`config.mk`:
```
export PLATFORM = asap7
export DESIGN_NAME = tick_divider
export DESIGN_NICKNAME = d
export VERILOG_FILES = /design/src/rtl/tick_divider.sv
export SDC_FILE = /design/constraint.sdc
export NUM_CORES = 1
export LEC_CHECK = 0
export BUFFER_PORTS_ARGS = -buffer_cell BUFx2_ASAP7_75t_R
export CORE_ASPECT_RATIO = 1.2
export CORE_MARGIN = 1.2
export CORE_UTILIZATION = 45
export CORNER = TC
export DETAILED_ROUTE_END_ITERATION = 16
export PLACE_DENSITY = 0.72
export SLEW_MARGIN = 20
export SYNTH_ARGS = -nofsm -noshare
export SYNTH_HDL_FRONTEND = slang
export SYNTH_SLANG_ARGS = --single-unit
```
`constraint.sdc`:
```
# times in ps, capacitances in fF
create_clock -name i_clock -period 320 [get_ports i_clock]
set_input_delay 0 -clock i_clock [delete_from_list [all_inputs] [get_ports i_clock]]
set_output_delay 0 -clock i_clock [all_outputs]
set_load 2 [all_outputs]
```
`src/rtl/tick_divider.sv`:
```
// tick_divider: multi-channel clock-enable generator with per-channel tick, toggle and tick counter
module tick_divider #(
   parameter int num_ch = 2,
   parameter int div_width = 16,
   parameter int cnt_width = 32,
   parameter logic [num_ch*div_width-1:0] div_default = {16'd9, 16'd4},
   localparam int ch_w = (num_ch > 1) ? $clog2(num_ch) : 1
) (
   input  logic                        i_clock,
   input  logic                        i_reset,
   input  logic [num_ch-1:0]           i_enable,
   input  logic                        i_wr_valid,
   input  logic [ch_w-1:0]             i_wr_ch,
   input  logic [div_width-1:0]        i_wr_div,
   output logic                        o_wr_ready,
   output logic                        o_wr_err,
   output logic [num_ch*div_width-1:0] o_div,
   output logic [num_ch-1:0]           o_tick,
   output logic [num_ch-1:0]           o_toggle,
   output logic [num_ch*cnt_width-1:0] o_cnt
);
   logic w_wr_bad;
   logic r_wr_err;
   assign o_wr_ready = ~i_reset;
   assign w_wr_bad = {1'b0, i_wr_ch} >= (ch_w + 1)'(num_ch);
   assign o_wr_err = r_wr_err;
   always_ff @(posedge i_clock)
      if (i_reset) r_wr_err <= 1'b0;
      else r_wr_err <= i_wr_valid & w_wr_bad;
   for (genvar i = 0; i < num_ch; i++) begin : g_ch
      logic [div_width-1:0] r_phase, r_div;
      logic [cnt_width-1:0] r_cnt;
      logic r_tick, r_toggle, w_wr;
      assign w_wr = i_wr_valid & o_wr_ready & (i_wr_ch == ch_w'(i));
      assign o_div[i*div_width +: div_width] = r_div;
      assign o_cnt[i*cnt_width +: cnt_width] = r_cnt;
      assign o_tick[i] = r_tick;
      assign o_toggle[i] = r_toggle;
      // a divisor write restarts the period and suppresses any coincident tick
      always_ff @(posedge i_clock)
         if (i_reset) begin
            r_phase <= '0;
            r_div <= div_default[i*div_width +: div_width];
            r_tick <= 1'b0;
            r_toggle <= 1'b0;
            r_cnt <= '0;
         end else if (w_wr) begin
            r_phase <= '0;
            r_div <= i_wr_div;
            r_tick <= 1'b0;
         end else if (i_enable[i] && r_phase == r_div) begin
            r_phase <= '0;
            r_tick <= 1'b1;
            r_toggle <= ~r_toggle;
            r_cnt <= r_cnt + 1'b1;
         end else begin
            r_phase <= i_enable[i] ? r_phase + 1'b1 : r_phase;
            r_tick <= 1'b0;
         end
   end
endmodule

```
**Word-level counts from Yosys, hierarchy flattened**

Index checks and enable logic that the tools add are counted.

- $add $sub $neg: 4
- $mul: 0
- Div/mod/pow operators: 0
- $lt $le $gt $ge: 0
- Eq/ne operators: 2
- Shift operators: 0
- Mux-type cells: 2
- Bitwise operators: 9
- Reduce and logical (&&, ||, !) cells: 8

Operator list:

| cell | count |
|---|---|
| 32-bit by 1-bit adder with 32-bit output, second input constant | 2 |
| 16-bit by 1-bit adder with 16-bit output, second input constant | 2 |
| 16-bit equality test | 2 |
| 1-bit inverter | 6 |
| 3-bit OR reduction | 2 |
| 2-bit AND reduction | 2 |
| 2-bit OR reduction | 2 |
| 1-bit AND | 3 |
| 1-bit logical AND | 2 |
| 1-bit two-way mux | 2 |

- Flip-flop bits (word level): 132
- Bits in latches: 0
- RAM bits: 0
- Bits in read-only memories: 0
- Input port bits: 22
- Output and inout port bits: 102
- Word-level logic and storage cells: 35
- Memories: 0

**Longest topological paths before layout**

Gate-level depths: netlist of the first run.

- Depth in word-level cells: 5
- Depth in mapped cells: 8
- Depth with buffers taken out: 6

**Worst setup path after synthesis of the first run**

No wires, ideal clock.

- Path kind: reg-to-reg
- Start: register g_ch[0].r_cnt[3]
- End: register g_ch[0].r_cnt[30]
- Library setup time: 21.4 ps
- Data arrival time: 313.3 ps
- Setup slack: -14.7 ps
- Cell stages (with the launch flop): 9
- Path buffers: 2
- Clock period less this slack: 334.7 ps
- Cells stage by stage: DFFHQNx1 OR5x1 BUFx6f OR3x2 OR2x2 BUFx6f OR4x1 OR3x1 AOI21x1

- Word-level cells in the longest chain between the ends: 1

RTL lines:

| what | RTL line | text |
|---|---|---|
| start, declared | 32 | `logic [cnt_width-1:0] r_cnt;` |
| start signal, assigned | 55 | `r_cnt <= r_cnt + 1'b1;` |
| 32-bit by 1-bit adder with 32-bit output | 55 |  |

Every way passes these cells.
A chain may end at the register's enable or synchronous reset.

**Final worst setup path of the first run**

- Start: register g_ch[0].r_phase[15]
- End: register g_ch[0].r_cnt[24]

- Word-level cells in the longest chain between the ends: 3

RTL lines:

| what | RTL line | text |
|---|---|---|
| start, declared | 31 | `logic [div_width-1:0] r_phase, r_div;` |
| start signal, assigned | 57 | `r_phase <= i_enable[i] ? r_phase + 1'b1 : r_phase;` |
| 16-bit equality test | 51 | `end else if (i_enable[i] && r_phase == r_div) begin` |
| 1-bit logical AND | 51 |  |
| 2-bit AND reduction (no line) | -- |  |

Every way passes these cells.

==> qor.txt, run 1 <==
CTS Buffer Depth = 2
DR WL M3 = 1.17 mm
Die width = 16.0 um
Vias in the first global route = 7653
CP Buf/Inv Count = 1
Worst slew pin tran = 141 ps
Max-slew violations = 0
Worst-path cell chain = XOR2x2, OR4x1, OR4x1, OR4x1, BUFx6f, OR3x1, AOI21x1
Leakage = 130 nW
GRT Total Usage = 9.28%
Gate Count Post-Synth = 809
Vias per std cell = 6.81
Post-synthesis compound-gate area fraction = 16.9%
Fraction of layout cells with a size suffix above 1 = 41.5%
Sink Count = 132
DP HPWL = 1.62 mm
Hold Fails Final Rpt = 8
Wire length on M4 = 202 um
Post-synthesis sequential area ratio = 38.3%
Final core utilization = 58.5%
Grt total ovfl = 0
Post-route setup TNS = -30.8 ps
CP endpoint kind = flop
Post-layout power = 1.14 mW
Simple-Gate Fraction of Synth Area = 30.2%
Most common cell after layout, fill and taps aside = BUFx2
Endpoints failing setup = 8
Startpoint types = flop
R2r startpoint = g_ch[0].r_phase[15]
Crit Path Max Fanout = 16
Synthesized area = 100 um2
Synthesized area per cell = 0.124 um2
Distinct cells, synth = 39
Arrival @ worst endpoint = 391 ps
RD Place Congestion = 0.549
Max-Cap Viols = 0
Warnings from Yosys = 1
M2 wire length = 847 um
Cell Pwr Density = 8880 nW/um2
Crit path launch = g_ch[0].r_phase[15]
Top Family by Delay on Critical Path = simple AND/OR/NAND/NOR gates
Syn_nets = 831
Row count = 60
R2r endpoint = g_ch[0].r_cnt[24]
Number of H-tree levels = 4
DRC errors left = 0
Status = complete, but fails checks
Core Area = 220 um2
Hold Path Class = input port to flop
Inserted Clock Buffers = 17
Min setup slack post-route = -5.15 ps
Levels on crit path = 7
Largest family of logic cells by synthesized area = simple AND/OR/NAND/NOR gates
Worst hold margin = -2.14 ps
Vias = 8198
Syn-to-layout area delta = 27.9%
Total Wirelength = 2.29 mm
CTS tree = built
Worst vdd ir = 3.59 mV
Slew margin rel. = 56.0%
ANT nets after route = 0
Register-to-register setup slack = -5 ps
Adder-cell share of the synthesized area = 0%
CP endpoint = g_ch[0].r_cnt[24]
Diode count = 0
Post-synth top area share = 38.3%
Die ar. = 301 um2
Synth area leaders = DFFHQNx1 38%, OR3x1 6.6%, AND3x1 6.1%, INVx1 5.2%, XNOR2x2 4.6%
F_max = 3.08 GHz
Final #Nets = 1092
Fraction of registers with async set/reset = 0%
Skew-Pair Late Insertion Delay = 89 ps
CP dominant cell by count = OR4x1
Most frequent cells in the layout = 215 x BUFx2, 132 x DFFHQNx1, 119 x INVx1, 76 x OR3x1, 69 x AND3x1
RSZ-0062 raised after global routing = yes
Number of I/O port buffers = 122
Starting Density = 45.8%
WP data required = 385 ps
Clk slew on worst S/H paths = 16 ps
Largest area contributor in the netlist = DFFHQNx1
Avg WL per Cell = 1.91 um
Largest net degree at the start of global routing = 57
Number of I/O pins = 124
Crit path kind = flop to flop
Main synth FF type = DFFHQNx1
Post-synthesis xor/xnor area fraction = 6.07%
Failing checks = hold timing, setup timing
Worst reg2reg path depth = 7
Tmin final = 325 ps
Slowest library cell on the worst path = DFFHQNx1
Crit path largest cell delay = 64 ps
CTS root buf = BUFx4
Flop and latch count out of synthesis = 132
Final period util = 102%
Initial drt markers = 180
Final Skew = 12.6 ps
Pre-antenna DRT Iters = 4
Global-route wire length before repair = 3.64 mm
Chip height = 18.8 um
-- how the worst min path moves through the flow --
stage / from / end / slack (ps) / cells after the start
2_1_floorplan: i_wr_div[14] / g_ch[0].r_div[14] / 8 / 1
3_3_place_gp: i_wr_div[10] / g_ch[0].r_div[10] / 27 / 2
3_5_place_dp: i_wr_div[12] / g_ch[0].r_div[12] / 28 / 2
4_1_cts: i_reset / g_ch[1].r_cnt[16] / 3 / 4
5_1_grt: i_reset / g_ch[0].r_phase[2] / 1 / 5
6_report: i_reset / g_ch[1].r_cnt[16] / -2 / 4
-- logic make-up (layout without fill, tap and decap cells) --
family                 after synthesis  after routing
AO/OA/AOI/OAI                      153            153
XOR/XNOR                            38             38
buffers and inverters              162            436
flip-flops                         132            132
other                                1              1
AND/OR/NAND/NOR                    323            323
-- power by group --
group          internal (mW)  switching [mW]
Clock                  0.319           0.200
Sequential             0.502         0.00764
Combinational         0.0584          0.0533
Total                  0.880           0.261
-- registers in the layout (all words and copies together), names as in the netlist --
signal         cells
g_ch.r_toggle      2
g_ch.r_phase      32
g_ch.r_div        32
g_ch.r_tick        2
g_ch.r_cnt        64
-- cells in the mapped netlist, types with 2 or more instances --
master and count:
AND4x1 12, AOI21x1 22, NOR3x1 7, BUFx2 37, OR5x2 2, OA21x2 35, XNOR2x2 29, AOI22x1 2
AND3x1 70, OR2x4 2, AOI211x1 5, INVx1 120, AND5x1 7, AO21x1 48, NOR2x1 28, OR2x2 18
BUFx6f 2, DFFHQNx1 132, OA222x2 4, OR4x1 38, AND2x2 20, OR3x1 76, OR4x2 2, OR5x1 10
OAI21x1 29, OA211x2 2, XOR2x2 9, NAND3x1 2, OA31x2 2, NAND2x1 28
-- routing by layer --
layer	vias up	GRT usage [%]	share of wire, %
M1	3294	-	-
M2	4350	19.0	37
M3	474	20.0	51
M4	80	3.16	8.8
M5	0	2.84	3.4
M6	0	0	0
M7	-	0	0
-- worst register-to-register path: stages, from the launching register on --
cell and delay (ps):
DFFHQNx1 64, XOR2x2 33, OR4x1 37, OR4x1 46, OR4x1 45, BUFx6f 26, OR3x1 39, AOI21x1 13
-- metrics by stage --
stage               setup WS [ps]  cell area, um2  hold WS, ps  std cells
finish                      -5.15             128        -2.14       1203
floorplan                   -12.5             101         8.20        809
detailed placement           4.94             116         27.9       1078
CTS                          2.20             128         2.77       1200
global route                -10.8             128         1.12       1203
global placement             6.20             116         26.9       1078
-- repair_timing --
item,in CTS,in global routing
endpoints found under the hold margin,78,0
setup buffers,0,3
setup endpoints to repair,0,35
hold buffers,90,0
gates resized for setup,0,3
-- final cells by class --
class,instances,area [um2]
Fill cell,1107,91.1
Multi-Input combinational cell,514,53.6
Sequential cell,132,38.5
Timing Repair Buffer,283,22.1
Inverter,121,5.32
Clock buffer,28,5.02
Tap cell,120,3.50
Clock inverter,4,0.350
Tie cell,1,0.0437
Note: power is estimated with default switching activity, not from simulation.
==> run 2: changes to the inputs <==
--- a/config.mk
+++ b/config.mk
@@ -12,6 +12,7 @@
 export CORNER = TC
 export DETAILED_ROUTE_END_ITERATION = 16
 export PLACE_DENSITY = 0.72
+export RECOVER_POWER = 25
 export SLEW_MARGIN = 20
 export SYNTH_ARGS = -nofsm -noshare
 export SYNTH_HDL_FRONTEND = slang
==> run 2 against run 1 <==
  * First-iteration DRC count increased by 8.9%
  * Critical endpoint unchanged
  * Highest routed layer is now M6
  * The flow still finishes with violations (hold timing, setup timing)
  * Clock skew about the same
  * Combinational power about the same
==> qor.txt, run 2 (synthesis gave the netlist of run 1 again) <==
Total Wirelength = 2.30 mm (about the same)
Sw Ratio = 22.9% (+0.042 points)
Largest registers = g_ch.r_cnt x64, g_ch.r_div x32, g_ch.r_phase x32
Skew-Pair Late Insertion Delay = 89 ps (about the same)
Logic pwr share = 9.8% (about the same)
Leakage = 130 nW (-0.15%)
Max FFs per register = 64 (unchanged)
Most frequent cells in the layout = 218 x BUFx2, 132 x DFFHQNx1, 120 x INVx1, 76 x OR3x1, 69 x AND3x1
Worst vdd ir = 3.60 mV (about the same)
Grt total ovfl = 0 (unchanged)
Status = complete, but fails checks
Worst hold margin = -2.00 ps (+0.144 ps)
Arrival @ worst endpoint = 391 ps (about the same)
Number of I/O port buffers = 122 (unchanged)
CTS root buf = BUFx4
Failing checks = hold timing, setup timing
Final #Nets = 1092 (unchanged)
Sequential Area = 38.5 um2 (unchanged)
Hold Path Class = input port to flop
Min setup slack post-route = -5.53 ps (-0.374 ps)
Hold Fails Final Rpt = 8 (unchanged)
ANT nets after route = 0 (unchanged)
F_max = 3.07 GHz (-0.11%)
Startpoint types = flop
Final period util = 102% (+0.12 points)
WP data required = 385 ps (about the same)
Area of the multi-input gates = 53.6 um2 (unchanged)
Vias per std cell = 6.80 (-0.17%)
Chip height = 18.8 um (unchanged)
Diode count = 0 (unchanged)
CP endpoint kind = flop
Post-route non-filler standard cell count = 1203 (unchanged)
Endpoints failing setup = 8 (unchanged)
Die width = 16.0 um (unchanged)
Global-route wire length before repair = 3.64 mm (unchanged)
Vias = 8184 (-0.17%)
CTS tree = built
Avg WL per Cell = 1.91 um (about the same)
Pre-antenna DRT Iters = 4 (unchanged)
Cell Pwr Density = 8890 nW/um2 (about the same)
Final Skew = 12.6 ps (-0.0172 ps)
RSZ-0062 raised after global routing = yes
DRC errors left = 0 (unchanged)
DP HPWL = 1.62 mm (unchanged)
Core Area = 220 um2 (unchanged)
Starting Density = 45.8% (unchanged)
Max-Cap Viols = 0 (unchanged)
Crit path kind = flop to flop
Initial drt markers = 196 (+8.9%)
Sequential Power Share = 44.7% (about the same)
Fraction of layout cells with a size suffix above 1 = 41.4% (-0.092 points)
Inserted Clock Buffers = 17 (unchanged)
Syn-to-layout area delta = 27.8% (about the same)
NetSw = 0.262 mW (+0.21%)
Placed cells = 1078 (unchanged)
Number of H-tree levels = 4 (unchanged)
Row count = 60 (unchanged)
Internal power = 0.880 mW (about the same)
Slew margin rel. = 56.2% (+0.23 points)
Clk slew on worst S/H paths = 16 ps (about the same)
RD Place Congestion = 0.549 (unchanged)
CTS Buffer Depth = 2 (unchanged)
Largest net degree at the start of global routing = 57 (unchanged)
Clock Power Share = 45.5% (about the same)
Largest Register = g_ch.r_cnt
Number of I/O pins = 124 (unchanged)
Crit Path Max Fanout = 16 (unchanged)
Vias in the first global route = 7653 (unchanged)
Fillers = 1109 (+0.18%)
Post-layout power = 1.14 mW (about the same)
Max-slew violations = 0 (unchanged)
Tmin final = 326 ps (+0.374 ps)
Worst slew pin tran = 140 ps (-0.730 ps)
GRT Total Usage = 9.28% (unchanged)
Sink Count = 132 (unchanged)
Most common cell after layout, fill and taps aside = BUFx2
Die ar. = 301 um2 (unchanged)
## run 2: cell types whose count changed in the layout (fill, tap and decap cells not counted)
cell and change:
BUFx3 -3, INVx2 -1, BUFx2 +3, INVx1 +1
## run 2: power groups by stage
stage	sequential (mW)	combinational (mW)	clock [mW]
2_1_floorplan	0.525	0.0670	0
3_3_place_gp	0.525	0.0900	0
3_5_place_dp	0.525	0.0902	0
4_1_cts	0.511	0.109	0.522
5_1_grt	0.510	0.116	0.540
6_report	0.510	0.112	0.520
## run 2: area by class of cell
cell class,instances,area share [%]
Tap cell,120,2.73
Multi-Input combinational cell,514,41.8
Sequential cell,132,30.0
Clock inverter,4,0.273
Tie cell,1,0.0341
Clock buffer,28,3.91
Inverter,121,4.13
Timing Repair Buffer,283,17.2
## run 2: timing repair
item | in CTS | in global routing
setup endpoints to repair | 0 | 35
setup buffers | 0 | 3
hold buffers | 90 | 0
gates resized for setup | 0 | 3
hold endpoints to repair | 78 | 0
## run 2: routing by layer
layer  global-route usage (%)  wire length (um)  up-vias
M2                       19.0               839     4316
M3                       20.0              1170      486
M5                       2.84                78        2
M6                          0                 2        0
M1                          -                 -     3294
M4                       3.16               206       86
M7                          0                 0        -
## run 2: worst paths after layout
check                        endpoint  cells past startpoint  slack (ps)                 from
setup / recovery    g_ch[0].r_cnt[24]                      7          -6  g_ch[0].r_phase[15]
hold / removal      g_ch[1].r_cnt[16]                      4          -2              i_reset
setup reg to reg    g_ch[0].r_cnt[24]                      7          -6  g_ch[0].r_phase[15]
hold reg to reg   g_ch[1].r_phase[15]                      1          63  g_ch[1].r_phase[15]
## run 2: critical path: stages, from the launching register on
cell and delay, ps:
DFFHQNx1 64, XOR2x2 32, OR4x1 37, OR4x1 46, OR4x1 45, BUFx6f 26, OR3x1 35, AOI21x1 12
## run 2: per-stage QoR
stage	util, %	TNS (ps)	area, um2	hold slack (ps)	setup WS [ps]
after floorplan	-	-33.8	101	8.20	-12.5
after global placement	52.8	0	116	26.9	6.20
after detailed placement	52.8	0	116	27.9	4.94
after CTS	58.3	0	128	2.77	2.20
after global routing	58.5	-90.5	128	0.894	-10.8
final	58.5	-33.6	128	-2.00	-5.53
==> run 3: changes to the inputs <==
--- a/config.mk
+++ b/config.mk
@@ -5,13 +5,14 @@
 export SDC_FILE = /design/constraint.sdc
 export NUM_CORES = 1
 export LEC_CHECK = 0
+export ABC_AREA = 1
 export BUFFER_PORTS_ARGS = -buffer_cell BUFx2_ASAP7_75t_R
 export CORE_ASPECT_RATIO = 1.2
 export CORE_MARGIN = 1.2
 export CORE_UTILIZATION = 45
 export CORNER = TC
 export DETAILED_ROUTE_END_ITERATION = 16
-export PLACE_DENSITY = 0.72
+export PLACE_DENSITY = 0.7
 export RECOVER_POWER = 25
 export SLEW_MARGIN = 20
 export SYNTH_ARGS = -nofsm -noshare
==> run 3 against run 2 <==
  * The flow now finishes without violations
  * Via count grew 15%
  * Synthesized area grew 33%
  * Die area grew 28%
  * Sequential share of layout area shrank 5.4 points
  * First-iteration DRC count shrank 61%
  * Hold slack gained 6.5 ps
==> qor.txt, run 3 <==
GRT Total Usage = 9.00% (-0.28 points)
Syn-to-layout area delta = 17.2%
Largest net degree at the start of global routing = 67 (+18%)
Starting Density = 45.8% (+0.052 points)
ANT nets after route = 0 (unchanged)
Arrival @ worst endpoint = 382 ps (-9 ps)
Core Area = 292 um2 (+33%)
Worst vdd ir = 3.48 mV (-3.3%)
Post-synthesis compound-gate area fraction = 19.2% (+2.3 points)
DRC errors left = 0 (unchanged)
Most frequent cell after synthesis = NAND2x1
Placed Instance Area = 143 um2 (+23%)
CP endpoint kind = flop
Vias in the first global route = 8914 (+16%)
Max-slew violations = 0 (unchanged)
Inserted Clock Buffers = 17 (unchanged)
Simple-Gate Fraction of Synth Area = 31.3% (+1.0 points)
Initial drt markers = 76 (-61%)
Startpoint types = flop
Row count = 69 (+15%)
Largest registers = g_ch.r_cnt x64, g_ch.r_div x32, g_ch.r_phase x32
Number of I/O pins = 124 (unchanged)
Fraction of registers with async set/reset = 0% (unchanged)
Max-Cap Viols = 0 (unchanged)
Largest family of logic cells by synthesized area = simple AND/OR/NAND/NOR gates
Distinct cells, synth = 46 (+18%)
Largest Register = g_ch.r_cnt
Vias per std cell = 6.65 (-2.2%)
Clk slew on worst S/H paths = 16 ps (about the same)
Gate Count Post-Synth = 1045 (+29%)
Commonest cells post-synth = 154 x NAND2x1, 132 x DFFHQNx1, 103 x NOR2x1
Post-synthesis xor/xnor area fraction = 10.5% (+4.4 points)
RD Place Congestion = 0.547 (-0.33%)
Die ar. = 386 um2 (+28%)
Synthesized area per cell = 0.128 um2 (+3.0%)
Skew-Pair Late Insertion Delay = 86 ps (-3 ps)
Synth area leaders = DFFHQNx1 29%, NAND2x1 10%, XOR2x2 9.7%, NOR2x1 6.7%, AOI21x1 6.6%
Final period util = 96.9% (-4.8 points)
Synthesized area = 134 um2 (+33%)
F_max = 3.22 GHz (+4.9%)
Worst slew pin tran = 165 ps (+24.7 ps)
Avg WL per Cell = 2.01 um (+5.5%)
Crit Path Max Fanout = 16 (unchanged)
Post-layout power = 1.19 mW (+4.6%)
Most common cell after layout, fill and taps aside = BUFx2
Number of I/O port buffers = 122 (unchanged)
DP HPWL = 2.08 mm (+28%)
Status = finished, final reports clean
CTS tree = built
Endpoints failing setup = 0 (-8)
Most frequent cells in the layout = 222 x BUFx2, 154 x NAND2x1, 129 x DFFHQNx1, 115 x INVx1, 104 x NOR2x1
Cell Pwr Density = 7620 nW/um2 (-14%)
Adder-cell share of the synthesized area = 0% (unchanged)
Leakage = 149 nW (+14%)
Post-synth top area share = 28.8% (-9.5 points)
Post-synthesis sequential area ratio = 28.8% (-9.5 points)
Warnings from Yosys = 1 (unchanged)
Grt total ovfl = 0 (unchanged)
Design area = 157 um2 (+22%)
Largest area contributor in the netlist = DFFHQNx1
Fraction of layout cells with a size suffix above 1 = 36.5% (-4.9 points)
Final #Nets = 1287 (+18%)
Diode count = 0 (unchanged)
Die width = 18.1 um (+13%)
CTS Buffer Depth = 2 (unchanged)
Total Wirelength = 2.85 mm (+24%)
Pre-antenna DRT Iters = 3 (-1)
Sink Count = 132 (unchanged)
Flop and latch count out of synthesis = 132 (unchanged)
Chip height = 21.3 um (+13%)
Vias = 9421 (+15%)
Syn_nets = 1067 (+28%)
Main synth FF type = DFFHQNx1
Hold Fails Final Rpt = 0 (-8)
Global-route wire length before repair = 4.50 mm (+24%)
Max FFs per register = 64 (unchanged)
WP data required = 392 ps (+6 ps)
CTS root buf = BUFx4
Post-route setup TNS = 0 ps (+33.6 ps)
Tmin final = 310 ps (-15.3 ps)
RSZ-0062 raised after global routing = no
Hold Path Class = input port to flop
Crit path kind = flop to flop
Number of H-tree levels = 4 (unchanged)
Slew margin rel. = 48.5% (-7.7 points)
Final Skew = 6.88 ps (-5.70 ps)
[run 3: worst paths after layout]
path | end | slack (ps) | cells past startpoint | startpoint
worst max-delay path | g_ch[1].r_phase[11] | 10 | 10 | g_ch[1].r_div[4]
worst min-delay path | g_ch[1].r_phase[10] | 5 | 6 | i_enable[1]
worst max register to register | g_ch[1].r_phase[11] | 10 | 10 | g_ch[1].r_div[4]
worst min register to register | g_ch[0].r_toggle | 67 | 2 | g_ch[0].r_toggle
[run 3: report_power, final]
group / switching, mW / total, mW / internal [mW]
Sequential: 0.00986 / 0.510 / 0.500
Combinational: 0.0716 / 0.126 / 0.0541
Clock: 0.228 / 0.558 / 0.330
Total: 0.310 / 1.19 / 0.884
[run 3: repair_timing]
| action | CTS | global route |
|---|---|---|
| endpoints found under the setup margin | 0 | 1 |
| gates resized for setup | 0 | 3 |
| setup buffers | 0 | 10 |
| hold endpoints to repair | 56 | 0 |
| hold buffers | 99 | 0 |
[run 3: kinds of logic (layout without fill, tap and decap cells)]
kind of cell,count (synthesis),count (layout)
compound gates,213,213
xor+xnor,87,87
buf+inv,201,434
simple gates,411,411
flops,132,132
other cells,1,1
[run 3: worst max-delay path: stages (launching register included)]
cell	delay [ps]
DFFHQNx1	58
INVx1	32
AOI22x1	21
NAND2x2	20
NOR2x2	16
NAND3x2	19
OR2x6	38
NAND2x1	13
BUFx3	34
AOI21x1	19
BUFx2	21
[run 3: layout make-up]
class,count,area (um2)
inverters,149,7.17
tie cells,1,0.0437
multi-input cells,711,81.4
fillers,1500,135
clock buffers,22,4.77
well taps,138,4.02
clock inverters,10,1.18
repair buffers,253,19.5
flip-flops and latches,132,38.5
[run 3: through the flow]
stage,utilization [%],hold slack (ps),instances,setup WS [ps]
2_1_floorplan,-,6.02,1045,41.7
6_report,53.7,4.54,1416,9.77
4_1_cts,53.5,1.70,1406,6.93
3_3_place_gp,49.0,27.6,1275,24.2
3_5_place_dp,49.0,27.7,1275,24.1
5_1_grt,53.7,3.11,1416,0.576
[run 3: layer usage]
metal	vias up	track usage, %	routed length [um]
M7	-	0	0
M6	0	0	0
M5	0	2.41	75
M4	69	2.69	223
M3	399	18.8	1470
M2	5171	19.7	1090
M1	3782	-	-
